<file path="src/rtl/async_fifo_pkg.sv">
// Shared constants and Gray-code helpers for the async_fifo block.
package async_fifo_pkg;

    localparam int ASIZE_DEF       = 6;
    localparam int DSIZE_DEF       = 8;
    localparam int AFULL_SLACK_DEF = 4;

    // Helpers operate on a fixed 32-bit container; callers zero-extend
    // narrower pointers in and truncate the result back out.
    function automatic logic [31:0] bin2gray(input logic [31:0] bin);
        return bin ^ (bin >> 1);
    endfunction

    function automatic logic [31:0] gray2bin(input logic [31:0] gray);
        logic [31:0] bin;
        bin[31] = gray[31];
        for (int i = 30; i >= 0; i--) begin
            bin[i] = bin[i + 1] ^ gray[i];
        end
        return bin;
    endfunction

endpackage

</file>
<file path="src/rtl/async_fifo_ptr_sync.sv">
// Two-flop synchronizer for a Gray-coded pointer crossing to the other side.
module ptr_sync #(
    parameter int WIDTH = 7
) (
    input  logic             clk,
    input  logic             reset_n,
    input  logic [WIDTH-1:0] async_ptr,
    output logic [WIDTH-1:0] sync_ptr
);

    logic [WIDTH-1:0] sync_p0;
    logic [WIDTH-1:0] sync_p1;

    // Capture the foreign pointer, then re-register it before use.
    always_ff @(posedge clk) begin
        if (!reset_n) begin
            sync_p0 <= '0;
            sync_p1 <= '0;
        end else begin
            sync_p0 <= async_ptr;
            sync_p1 <= sync_p0;
        end
    end

    assign sync_ptr = sync_p1;

endmodule

</file>
<file path="src/rtl/async_fifo.sv">
// First-word-fall-through FIFO with Gray-pointer flag logic, kept structured
// so the write and read sides can later be split onto separate clocks.
module async_fifo
    import async_fifo_pkg::*;
#(
    parameter int ASIZE       = ASIZE_DEF,
    parameter int DSIZE       = DSIZE_DEF,
    parameter int AFULL_SLACK = AFULL_SLACK_DEF
) (
    input  logic             clk_i,
    input  logic             reset_n_i,
    input  logic             wr_en_i,
    input  logic [DSIZE-1:0] wr_data_i,
    output logic             wr_full_o,
    output logic             wr_awfull_o,
    input  logic             rd_en_i,
    output logic [DSIZE-1:0] rd_data_o,
    output logic             rd_empty_o
);

    localparam int PTR_W = ASIZE + 1;
    localparam int DEPTH = 1 << ASIZE;
    localparam logic [PTR_W-1:0] AFULL_LEVEL = PTR_W'(DEPTH - AFULL_SLACK);

    logic [DSIZE-1:0] mem [DEPTH];

    logic [PTR_W-1:0] wbin, wgray, wbin_next, wgray_next;
    logic [PTR_W-1:0] rbin, rgray, rbin_next, rgray_next;
    logic [PTR_W-1:0] wq2_gray, rq2_gray, rq2_bin;
    logic [PTR_W-1:0] full_match, wr_diff;
    logic             wr_fire, rd_fire;

    // Next-pointer and flag-compare arithmetic for both sides.
    always_comb begin
        wr_fire    = reset_n_i && wr_en_i && !wr_full_o;
        rd_fire    = reset_n_i && rd_en_i && !rd_empty_o;
        wbin_next  = wbin + PTR_W'(wr_fire);
        rbin_next  = rbin + PTR_W'(rd_fire);
        wgray_next = PTR_W'(bin2gray(32'(wbin_next)));
        rgray_next = PTR_W'(bin2gray(32'(rbin_next)));
        rq2_bin    = PTR_W'(gray2bin(32'(rq2_gray)));
        // Full when the write pointer has lapped the read pointer once:
        // in Gray code that means the top two bits differ, the rest match.
        full_match = {~rq2_gray[PTR_W-1:PTR_W-2], rq2_gray[PTR_W-3:0]};
        wr_diff    = wbin_next - rq2_bin;
    end

    // Write side: pointer plus registered full / almost-full flags.
    always_ff @(posedge clk_i) begin
        if (!reset_n_i) begin
            wbin        <= '0;
            wgray       <= '0;
            wr_full_o   <= 1'b0;
            wr_awfull_o <= 1'b0;
        end else begin
            wbin        <= wbin_next;
            wgray       <= wgray_next;
            wr_full_o   <= (wgray_next == full_match);
            wr_awfull_o <= (wr_diff >= AFULL_LEVEL);
        end
    end

    // Storage array: no reset, written only on an accepted write.
    always_ff @(posedge clk_i) begin
        if (wr_fire) begin
            mem[wbin[ASIZE-1:0]] <= wr_data_i;
        end
    end

    // Read side: pointer plus registered empty flag.
    always_ff @(posedge clk_i) begin
        if (!reset_n_i) begin
            rbin       <= '0;
            rgray      <= '0;
            rd_empty_o <= 1'b1;
        end else begin
            rbin       <= rbin_next;
            rgray      <= rgray_next;
            rd_empty_o <= (rgray_next == wq2_gray);
        end
    end

    assign rd_data_o = mem[rbin[ASIZE-1:0]];

    ptr_sync #(.WIDTH(PTR_W)) u_wptr_sync (
        .clk       (clk_i),
        .reset_n   (reset_n_i),
        .async_ptr (wgray),
        .sync_ptr  (wq2_gray)
    );

    ptr_sync #(.WIDTH(PTR_W)) u_rptr_sync (
        .clk       (clk_i),
        .reset_n   (reset_n_i),
        .async_ptr (rgray),
        .sync_ptr  (rq2_gray)
    );

endmodule

</file>
<file path="config.mk">
export PLATFORM = asap7
export DESIGN_NAME = async_fifo
export DESIGN_NICKNAME = d
export VERILOG_FILES = /design/src/rtl/async_fifo_pkg.sv /design/src/rtl/async_fifo_ptr_sync.sv /design/src/rtl/async_fifo.sv
export SDC_FILE = /design/constraint.sdc
export NUM_CORES = 1
export LEC_CHECK = 0
export BUFFER_PORTS_ARGS = -buffer_cell BUFx2_ASAP7_75t_R
export CAP_MARGIN = 20
export CORE_MARGIN = 2.5
export CORE_UTILIZATION = 25
export CORNER = WC
export DETAILED_ROUTE_END_ITERATION = 10
export PLACE_DENSITY = 0.41
export SETUP_SLACK_MARGIN = 5.0
export SYNTH_ARGS = -nofsm -noshare
export SYNTH_HDL_FRONTEND = slang
export SYNTH_HIERARCHICAL = 1
export SYNTH_MINIMUM_KEEP_SIZE = 0
export SYNTH_SLANG_ARGS = --single-unit
</file>
<file path="constraint.sdc">
# times in ps, capacitances in fF
create_clock -name clk_i -period 1500 [get_ports clk_i]
set_input_delay 150 -clock clk_i [delete_from_list [all_inputs] [get_ports clk_i]]
set_output_delay 150 -clock clk_i [all_outputs]
set_load 10 [all_outputs]
</file>
### Word level (Yosys, flattened, before mapping)

Memory sizes are Yosys's and may differ from the RTL's. A register that Yosys moved wholly into a read port is not among the register bits.
Cells that the tools add are included.

* add/subtract/negate cells: 3
* $lt $le $gt $ge: 1
* equality and inequality tests: 2
* multiplexer cells: 3
* bitwise logic cells: 9
* reduce and logical (&&, ||, !) cells: 6

Operators with widths (number)
* $add 7x1->7: 2
* $eq 7x7->1: 2
* $xor 7x6->7: 2
* $ge 7x6->1 const B: 1
* $sub 7x7->7: 1
* $mux 6: 1
* $xor 1x1->1: 6
* $logic_and 1x1->1: 4
* $logic_not 1->1: 2
* $mux 1: 2
* $not 2->2: 1

* flip-flop bits (word level): 59
* bits in writable memories: 512
* input bits: 12
* logic and storage cells: 36
* memories kept: 1

Memory list
* mem: depth 64, width 8, read ports 1, clocked after memory_dff 1, wr ports 1, RTL line async_fifo.sv:25 `logic [DSIZE-1:0] mem [DEPTH];`

### Logic depth before layout (Yosys ltp)

Gate-level depths: netlist (run 1).

* depth in word-level cells: 8
* mapped depth: 13
* depth with buffers taken out: 12

### By module

Netlist (run 1), hierarchy kept.

Modules (own cells, without submodules)
* async_fifo: instances 1, cells each 3110, area each 381.005 um^2
* ptr_sync: instances 2, cells each 43, area each 6.765 um^2

### Worst setup path after synthesis (run 1)

Ideal clock, no wire load.

* path kind: register to output
* from: register rbin[0] (netlist name)
* to: output rd_data_o[3]
* arrival time: 541.2 ps
* data required time: 1350.0 ps
* setup slack: 808.8 ps
* cell stages (with the launch flop): 10
* buffers on the path: 2
* path through: DFFHQNx1 > INVx1 > BUFx2 > BUFx2 > OA211x2 > OR3x1 > OA211x2 > OR3x1 > OA211x2 > AO21x1

RTL lines
* end, declared: RTL line async_fifo.sv:17 `output logic [DSIZE-1:0] rd_data_o,`

==> flow_summary.ini, run 1 <==
[power_and_ir_drop]
clkPwrFrac_pct = 40.1
switchingPower_w = 0.0001619
p_seq_share_pct = 52.0
comb_power_share_pct = 7.8
internal_power_w = 0.0005407
peakVddDrop_mv = 0.7630
switching_share_pct = 22.87
leakage_nw = 5386
powerDensity_nw_per_um2 = 1750

[synth]
avgSynthCellArea_um2 = 0.1234
post_synth_and_or_nand_nor_area_fraction_pct = 25.21
synth_seq_area_share_pct = 42.05
syn_nets = 3209
synthAdderAreaFrac_pct = 0.05174
yosysMostFrequentCell = DFFHQNx1
synth_top_area_share_pct = 42.05
ys.flop_type = DFFHQNx1
synth_area_um2 = 394.5
yosys.area.top_type = DFFHQNx1
synth-xor-area-share_pct = 1.881
synth_common_cells = DFFHQNx1, AO21x1, NOR2x1
async_flop_share_pct = 0
synth-compound-area-share_pct = 22.16
synth_comb_area_leader = simple AND/OR/NAND/NOR gates
yosysWarnings = 34
synth_area_leaders = DFFHQNx1, AO21x1, NOR2x1, NAND2x1, OA211x2
syn_inst = 3196
ys_types = 37
synth-seq-cells = 569

[placed_design]
port_buffers = 22
place_congestion = 0.5405
hpwl_um = 6146
numPlacedInstances = 3351

[setup_path]
cpMostUsedCell = OA211x2
startpoint_type = flop
critPathRequiredTime_ps = 1350
crit_slowest_cell = DFFHQNx3
r2r_slack_ps = 725
worstSetupPathType = reg2out
arrival_ps = 979
worstPathCellList = INVx4 > BUFx3 > OA211x2 > OR3x1 > OA211x2 > OR3x1 > OA211x2 > AO21x1 > BUFx2
reg2regPathDepth = 8
startpoint = rbin[0]
cp_slowest_stage_delay_ps = 168
endpoint_kind = output port
r2r-start = wbin[0]
cp_max_fo = 83

[cells_and_area]
drive_gt1_share_pct = 21.73
final_nets = 3037
insertedDiodeCount = 0
fin_cells = 3413
n_fill_cell = 7010
final_core_util_pct = 25.90
syn2layout_area_growth_pct = 2.557

[sta]
fmax_mhz = 886.0
worstMarginPinSlew_ps = 307.6
final.setup.tns_ps = 0
drv_slew = 0
setup_violations = 0
grt_setup_unrepaired = false
fin_worst_skew_ps = 12.24
slew_headroom_pct = 3.887
finalCriticalPeriod_ps = 1129
finalHoldViolCount = 0
fin_crit_sh_pct = 75.24

[clock_tree]
clkSinkCount = 569
cts_buffer_depth = 3
cts_max_level = 2
numCtsBuffers = 37
postCtsHoldBufs = 0
cts-root-buf = BUFx8
insertion_delay_ps = 135
cts_setup_buffers = 0
cts_tree = built
cts.clk_slew.worst_paths_ps = 23
cts_resized = 0

[status]
outcome = finished clean

[global_route]
first_global_vias = 21913
grt_pass1_wl_um = 14140
grt.overflow.total = 0
grt_max_degree = 90
grtUsageTotal_pct = 5.731

[worst_hold_path]
worstHoldStart = wgray[1]
min_delay_path_depth = 2
hold_class = reg2reg

[run]
maxCapViolCount = 0

[die]
rows = 146
num_io_pins = 23
dieArea_um2 = 2000
start_util_pct = 25.25
die_h_um = 44.73
coreArea_um2 = 1562
dieWidth_um = 44.73

[drt]
drt_wl_total_um = 9884
vias = 25293
drt-wirelength-per-cell_um = 2.896
drtIter0Drc = 437
postRouteAntennaNets = 0
viasPerCell = 7.411
route.detailed.drc = 0
dr.pass1.iters = 6
[power groups by stage]
| stage | Combinational (W) | Sequential [W] | Clock [W] |
|---|---|---|---|
| 2_1_floorplan | 0.0000482 | 0.000379 | 0 |
| 3_3_place_gp | 0.0000561 | 0.000380 | 0 |
| 3_5_place_dp | 0.0000560 | 0.000380 | 0 |
| 4_1_cts | 0.0000561 | 0.000368 | 0.000291 |
| 5_1_grt | 0.0000582 | 0.000368 | 0.000302 |
| 6_report | 0.0000555 | 0.000368 | 0.000284 |
[worst paths after layout]
| kind | endpoint |
|---|---|
| max | rd_data_o[3] |
| min | u_wptr_sync/sync_p0[1] |
| max reg2reg | wr_full_o |
| min reg2reg | u_wptr_sync/sync_p0[1] |
[cell type report]
class | count | area (µm²) | area share [%]
clock buffers | 53 | 13.88 | 3.430
clock inverters | 9 | 1.006 | 0.2486
inverters | 303 | 13.36 | 3.301
multi-input cells | 2051 | 194.5 | 48.07
flip-flops and latches | 569 | 166.0 | 41.03
well taps | 366 | 10.67 | 2.638
repair buffers | 62 | 5.205 | 1.286
[critical path, delay by kind of cell, from the launching register on]
| kind | cells | cell delay [ps] |
|---|---|---|
| and+or+nand+nor | 2 | 100 |
| AOI/OAI and AO/OA | 4 | 248 |
| buffers and inverters | 3 | 304 |
| DFF | 1 | 168 |
[stage by stage]
stage | instance area [µm²] | hold slack [ps] | worst slack [ps] | total power, W
6_report | 404.6 | 83.39 | 371.4 | 0.0007080
5_1_grt | 404.6 | 71.23 | 321.8 | 0.0007279
4_1_cts | 404.6 | 71.30 | 355.8 | 0.0007152
3_5_place_dp | 389.7 | 89.00 | 514.5 | 0.0004357
3_3_place_gp | 389.7 | 88.46 | 512.5 | 0.0004359
2_1_floorplan | 394.5 | 88.20 | 808.8 | 0.0004271
[cells by family (layout without fill, tap and decap cells)]
logic type / count (synthesis) / after routing
adder cells (fa/ha/maj): 1 / 1
AO/OA/AOI/OAI: 885 / 885
AND/OR/NAND/NOR: 1119 / 1119
flip-flops: 569 / 569
XOR/XNOR: 46 / 46
buffers and inverters: 576 / 427
[state kept, by name, summed over array words and instances, names as in the netlist]
register	cells
mem	512
rbin	7
rd_empty_o	1
rgray	6
u_rptr_sync/sync_p0	7
u_rptr_sync/sync_ptr	7
u_wptr_sync/sync_p0	7
u_wptr_sync/sync_ptr	7
wbin	7
wgray	6
wr_awfull_o	1
wr_full_o	1
[routing by layer]
| layer | global-route usage [%] | wire length (µm) | up-vias |
|---|---|---|---|
| M2 | 14.53 | 4705 | 14491 |
| M4 | 0.8350 | 340 | 68 |
| M7 | 0 | 0 | - |
| M3 | 11.50 | 4691 | 612 |
| M1 | - | - | 10122 |
| M6 | 0 | 0 | 0 |
| M5 | 0.7950 | 147 | 0 |
[layout by cell type, fill, tap and decap left out, drive strengths merged]
cell type,synthesis,layout
OR3,120,120
AO31,1,1
OR5,3,3
XOR2,13,13
NAND2,345,345
AO221,1,1
AO32,2,2
OA211,247,247
AOI21,2,2
OAI21,11,11
AO21,504,504
INV,303,311
AOI22,1,1
AND2,99,99
AND4,7,7
OR4,6,6
OA21,111,111
NOR2,381,381
DFFHQN,569,569
BUF,273,115
AOI211,1,1
OR2,23,23
AND3,133,133
XNOR2,33,33
OA33,2,2
NAND3,1,1
OA31,2,2
FA,1,1
AND5,1,1
CKINVDC,0,1
(Power assumes the default switching activity.)
==> inputs of run 2 (changes only) <==
Clock period 1500 ps to 1180 ps, I/O delays scaled along.
==> run 2 against run 1 <==
- global-route usage is 0.076 points higher
- via count is 1.6% higher
- design area stayed put
- core utilization stayed put
- setup slack worse by 200 ps
- non-clock buffer count is 4 higher
- critical path depth stayed put
- sequential share of layout area stayed put
==> flow_summary.ini, run 2 (synthesis results as in run 1) <==
[global_route]
grt_pass1_wl_um = 14340
grt_max_degree = 66
grtUsageTotal_pct = 5.807
grt.overflow.total = 0
first_global_vias = 22086

[clock_tree]
insertion_delay_ps = 139
cts_max_level = 2
clkSinkCount = 569
cts_setup_buffers = 0
numCtsBuffers = 36
postCtsHoldBufs = 0
cts-root-buf = BUFx8
cts.clk_slew.worst_paths_ps = 22
cts_tree = built
cts_resized = 0
cts_buffer_depth = 3

[die]
dieWidth_um = 44.73
start_util_pct = 25.25
rows = 146
num_io_pins = 23
die_h_um = 44.73
coreArea_um2 = 1562
dieArea_um2 = 2000

[drt]
vias = 25693
wl_m4_um = 390
route.detailed.drc = 0
wl_m2_um = 4733
drt_wl_total_um = 10030
viasPerCell = 7.519
drtIter0Drc = 495
dr.pass1.iters = 4
postRouteAntennaNets = 0
wl_m3_um = 4786
drt-wirelength-per-cell_um = 2.936

[setup_path]
crit_slowest_cell = DFFHQNx3
reg2regPathDepth = 8
r2r-start = rbin[1]
cp_max_fo = 57
r2r_slack_ps = 442
endpoint_kind = output port
cp_slowest_stage_delay_ps = 160
critPathCapture = rd_data_o[3]
arrival_ps = 887
critPathRequiredTime_ps = 1062
rr_endpoint = rd_empty_o
cpMostUsedCell = OA211x2
worstPathCellList = INVx4 > BUFx5 > OA211x2 > OR3x1 > OA211x2 > AO21x1 > OA211x2 > AO21x1 > BUFx2
worstSetupPathType = reg2out
startpoint = rbin[0]
startpoint_type = flop

[power_and_ir_drop]
leakage_nw = 5394
powerDensity_nw_per_um2 = 2196
peakVddDrop_mv = 0.9688
power.total_w = 0.0008888

[sta]
worstMarginPinSlew_ps = 267.1
finalHoldViolCount = 0
fmax_mhz = 994.8
drv_slew = 0
fin_worst_skew_ps = 15.80
finalCriticalPeriod_ps = 1005
fin_crit_sh_pct = 85.19
setup_violations = 0
final.setup.tns_ps = 0
grt_setup_unrepaired = false
slew_headroom_pct = 16.53

[placed_design]
place_congestion = 0.5384
hpwl_um = 6182
placed_area_um2 = 390.3
numPlacedInstances = 3355
port_buffers = 22

[run]
maxCapViolCount = 0

[cells_and_area]
layout_commonest_cell = DFFHQNx1
final_nets = 3040
drive_gt1_share_pct = 21.83
final_core_util_pct = 25.90
syn2layout_area_growth_pct = 2.557
fin_cells = 3417
final_area_um2 = 404.6
n_fill_cell = 6930
final_cell_mix = DFFHQNx1, AO21x1, NOR2x1
insertedDiodeCount = 0
largest_register_ffs = 512

[status]
outcome = finished clean

[worst_hold_path]
hold_class = in2reg
min_delay_path_depth = 3
==> run 2: changes by cell type in the layout (fill, tap and decap cells not counted), sizes merged <==
cell	delta
BUF	+10
INV	-6
==> run 2: through the flow <==
stage / hold WS, ps / worst slack (ps)
floorplan: 88.20 / 520.8
detailed placement: 89.12 / 322.3
CTS: 33.22 / 158.0
global route: 38.60 / 134.0
global placement: 88.71 / 324.8
finish: 50.75 / 174.8
==> run 2: worst max-delay path, delay by kind of cell (launching register included) <==
kind	cells	cell delay [ps]
AND/OR/NAND/NOR	1	44
AO/OA/AOI/OAI	5	255
flip-flops	1	160
buffers and inverters	3	267
==> run 2: power by group <==
group | leakage [nW] | internal (W) | total, W | switching [W]
Combinational | 3290 | 0.0000315 | 0.0000696 | 0.0000348
Sequential | 1810 | 0.000461 | 0.000467 | 0.00000473
Clock | 294 | 0.000188 | 0.000352 | 0.000164
==> run 2: layout make-up <==
type | count | area (µm²) | area share, %
Clock inverter | 3 | 0.5249 | 0.1297
Sequential cell | 569 | 166.0 | 41.03
Inverter | 303 | 13.36 | 3.301
Multi-Input combinational cell | 2051 | 194.5 | 48.07
Timing Repair Buffer | 66 | 5.788 | 1.431
Clock buffer | 59 | 13.78 | 3.405
Tap cell | 366 | 10.67 | 2.638
==> run 2: how the worst min path moves through the flow <==
| stage | start | to |
|---|---|---|
| after global placement | rgray[2] | u_rptr_sync/sync_p0[2] |
| after detailed placement | wgray[1] | u_wptr_sync/sync_p0[1] |
| final | wr_en_i | wbin[0] |
| after global routing | wr_en_i | wbin[0] |
| after floorplan | rgray[2] | u_rptr_sync/sync_p0[2] |
| after CTS | wr_en_i | wbin[0] |
==> run 2: layer usage <==
metal,track usage [%],part of all wire (%)
M6,0,0
M7,0,0
M2,14.76,47
M3,11.68,48
M4,0.8578,3.9
M5,0.7106,1.2
==> inputs of run 3 (changes only) <==
Settings changed: CORE_UTILIZATION 25 to 63, PLACE_DENSITY 0.41 to 0.82.
==> run 3 against run 2 <==
- combinational power decreased by 2%
- clock skew increased by 2.0 ps
- final cell count down 5.8%
- die area fell by 55%
- count of clock-buffer cells in the layout down 11
- global-route usage rose by 4.5 points
- register-to-register slack better by 6 ps
- largest cell class unchanged
- setup slack got worse by 23 ps
==> flow_summary.ini, run 3 (synthesis results as in run 1) <==
[status]
outcome = finished clean

[die]
num_io_pins = 23
dieWidth_um = 30.02
coreArea_um2 = 613.0
rows = 91
start_util_pct = 64.36
dieArea_um2 = 901.4
die_h_um = 30.02

[clock_tree]
numCtsBuffers = 31
clkSinkCount = 569
cts_resized = 0
cts_tree = built
cts_setup_buffers = 0
cts.clk_slew.worst_paths_ps = 26
postCtsHoldBufs = 0
cts-root-buf = BUFx8
cts_max_level = 1
cts_buffer_depth = 3
insertion_delay_ps = 149

[cells_and_area]
final_nets = 3030
insertedDiodeCount = 0
layout_commonest_cell = DFFHQNx1
n_fill_cell = 2991
drive_gt1_share_pct = 21.49
final_cell_mix = DFFHQNx1, AO21x1, NOR2x1
largest_register_ffs = 512
final_area_um2 = 397.7
syn2layout_area_growth_pct = 0.8055

[setup_path]
critPathRequiredTime_ps = 1062
endpoint_kind = output port
cpMostUsedCell = OR3x1
rr_endpoint = wr_full_o
r2r-start = wbin[2]
arrival_ps = 911
worstPathCellList = BUFx5 > AND2x2 > AO21x1 > OR2x2 > OA211x2 > OR3x1 > AND3x1 > OR3x1 > OAI21x1 > BUFx2
crit_slowest_cell = DFFHQNx3
cp_max_fo = 62
cp_slowest_stage_delay_ps = 197
worstSetupPathType = reg2out
reg2regPathDepth = 9
startpoint_type = flop
cpLargestDelayFamily = simple AND/OR/NAND/NOR gates
critical_path_buf_inv_count = 2
r2r_slack_ps = 447

[power_and_ir_drop]
peakVddDrop_mv = 1.183
powerDensity_nw_per_um2 = 2194
leakage_nw = 5359

[worst_hold_path]
hold_end = wbin[0]
hold_class = in2reg
min_delay_path_depth = 3
worstHoldStart = wr_en_i

[sta]
finalHoldViolCount = 0
hold_ws_ps = 42.77
final.setup.tns_ps = 0
fmax_mhz = 972.3
finalCriticalPeriod_ps = 1028
worstMarginPinSlew_ps = 289.0
fin_crit_sh_pct = 87.16
grt_setup_unrepaired = false
slew_headroom_pct = 9.688
setup_violations = 0
drv_slew = 0
worst_slack_ps = 151.5
fin_worst_skew_ps = 17.83

[drt]
viasPerCell = 8.068
drt-wirelength-per-cell_um = 2.485
wl_m4_um = 941
postRouteAntennaNets = 0
wl_m2_um = 2830
drtIter0Drc = 744
drt_wl_total_um = 8001
dr.pass1.iters = 4
route.detailed.drc = 0
vias = 25980
wl_m3_um = 4050

[global_route]
grtUsageTotal_pct = 10.29
grt_max_degree = 95
grt_pass1_wl_um = 12240
grt.overflow.total = 0
first_global_vias = 23053

[placed_design]
place_congestion = 0.5783
placed_area_um2 = 384.2
hpwl_um = 5072
place_ws_ps = 328.2
port_buffers = 22

[run]
maxCapViolCount = 0
## run 3: report_power, final
group	switching, W	internal, W
Clock	0.000153	0.000184
Sequential	0.00000460	0.000460
Combinational	0.0000337	0.0000312
## run 3: stage by stage
step | total power [W] | cells | utilization [%]
final | 0.0008725 | 3220 | 64.88
after global routing | 0.0008882 | 3220 | 64.88
after CTS | 0.0008728 | 3220 | 64.88
after detailed placement | 0.0005494 | 3166 | 62.68
after global placement | 0.0005489 | 3166 | 62.68
after floorplan | 0.0005414 | 3196 | -
## run 3: per-layer routing
metal / vias up / part of all wire (%) / track usage [%]
M7: - / 0 / 0
M6: 0 / 0 / 0
M5: 2 / 2.2 / 1.488
M4: 125 / 12 / 2.081
M3: 1657 / 51 / 22.40
M2: 14089 / 35 / 23.56
M1: 10107 / - / -
## run 3: layout make-up
type | count | area (µm²) | share of cell area [%]
clock buffer | 48 | 12.99 | 3.266
clock inverter | 6 | 0.5103 | 0.1283
inverter | 303 | 13.34 | 3.354
multi-input combinational | 2051 | 194.5 | 48.90
sequential | 569 | 166.0 | 41.74
tap | 182 | 5.307 | 1.334
timing repair buffer | 61 | 5.059 | 1.272
## run 3: tightest hold or removal path: cells and delay by family
kind                   cells  cell delay (ps)
AND/OR/NAND/NOR            1               28
buffers and inverters      1               29
AO/OA/AOI/OAI              1               37
## run 3: worst max path at each step
stage / start / endpoint / slack [ps] / depth (start not counted)
2_1_floorplan: rbin[0] / rd_data_o[3] / 521 / 9
3_3_place_gp: rbin[1] / rd_data_o[5] / 327 / 10
3_5_place_dp: rbin[1] / rd_data_o[5] / 328 / 10
4_1_cts: rbin[1] / rd_data_o[5] / 163 / 10
5_1_grt: rbin[1] / rd_data_o[1] / 135 / 10
6_report: rbin[1] / rd_data_o[1] / 152 / 10
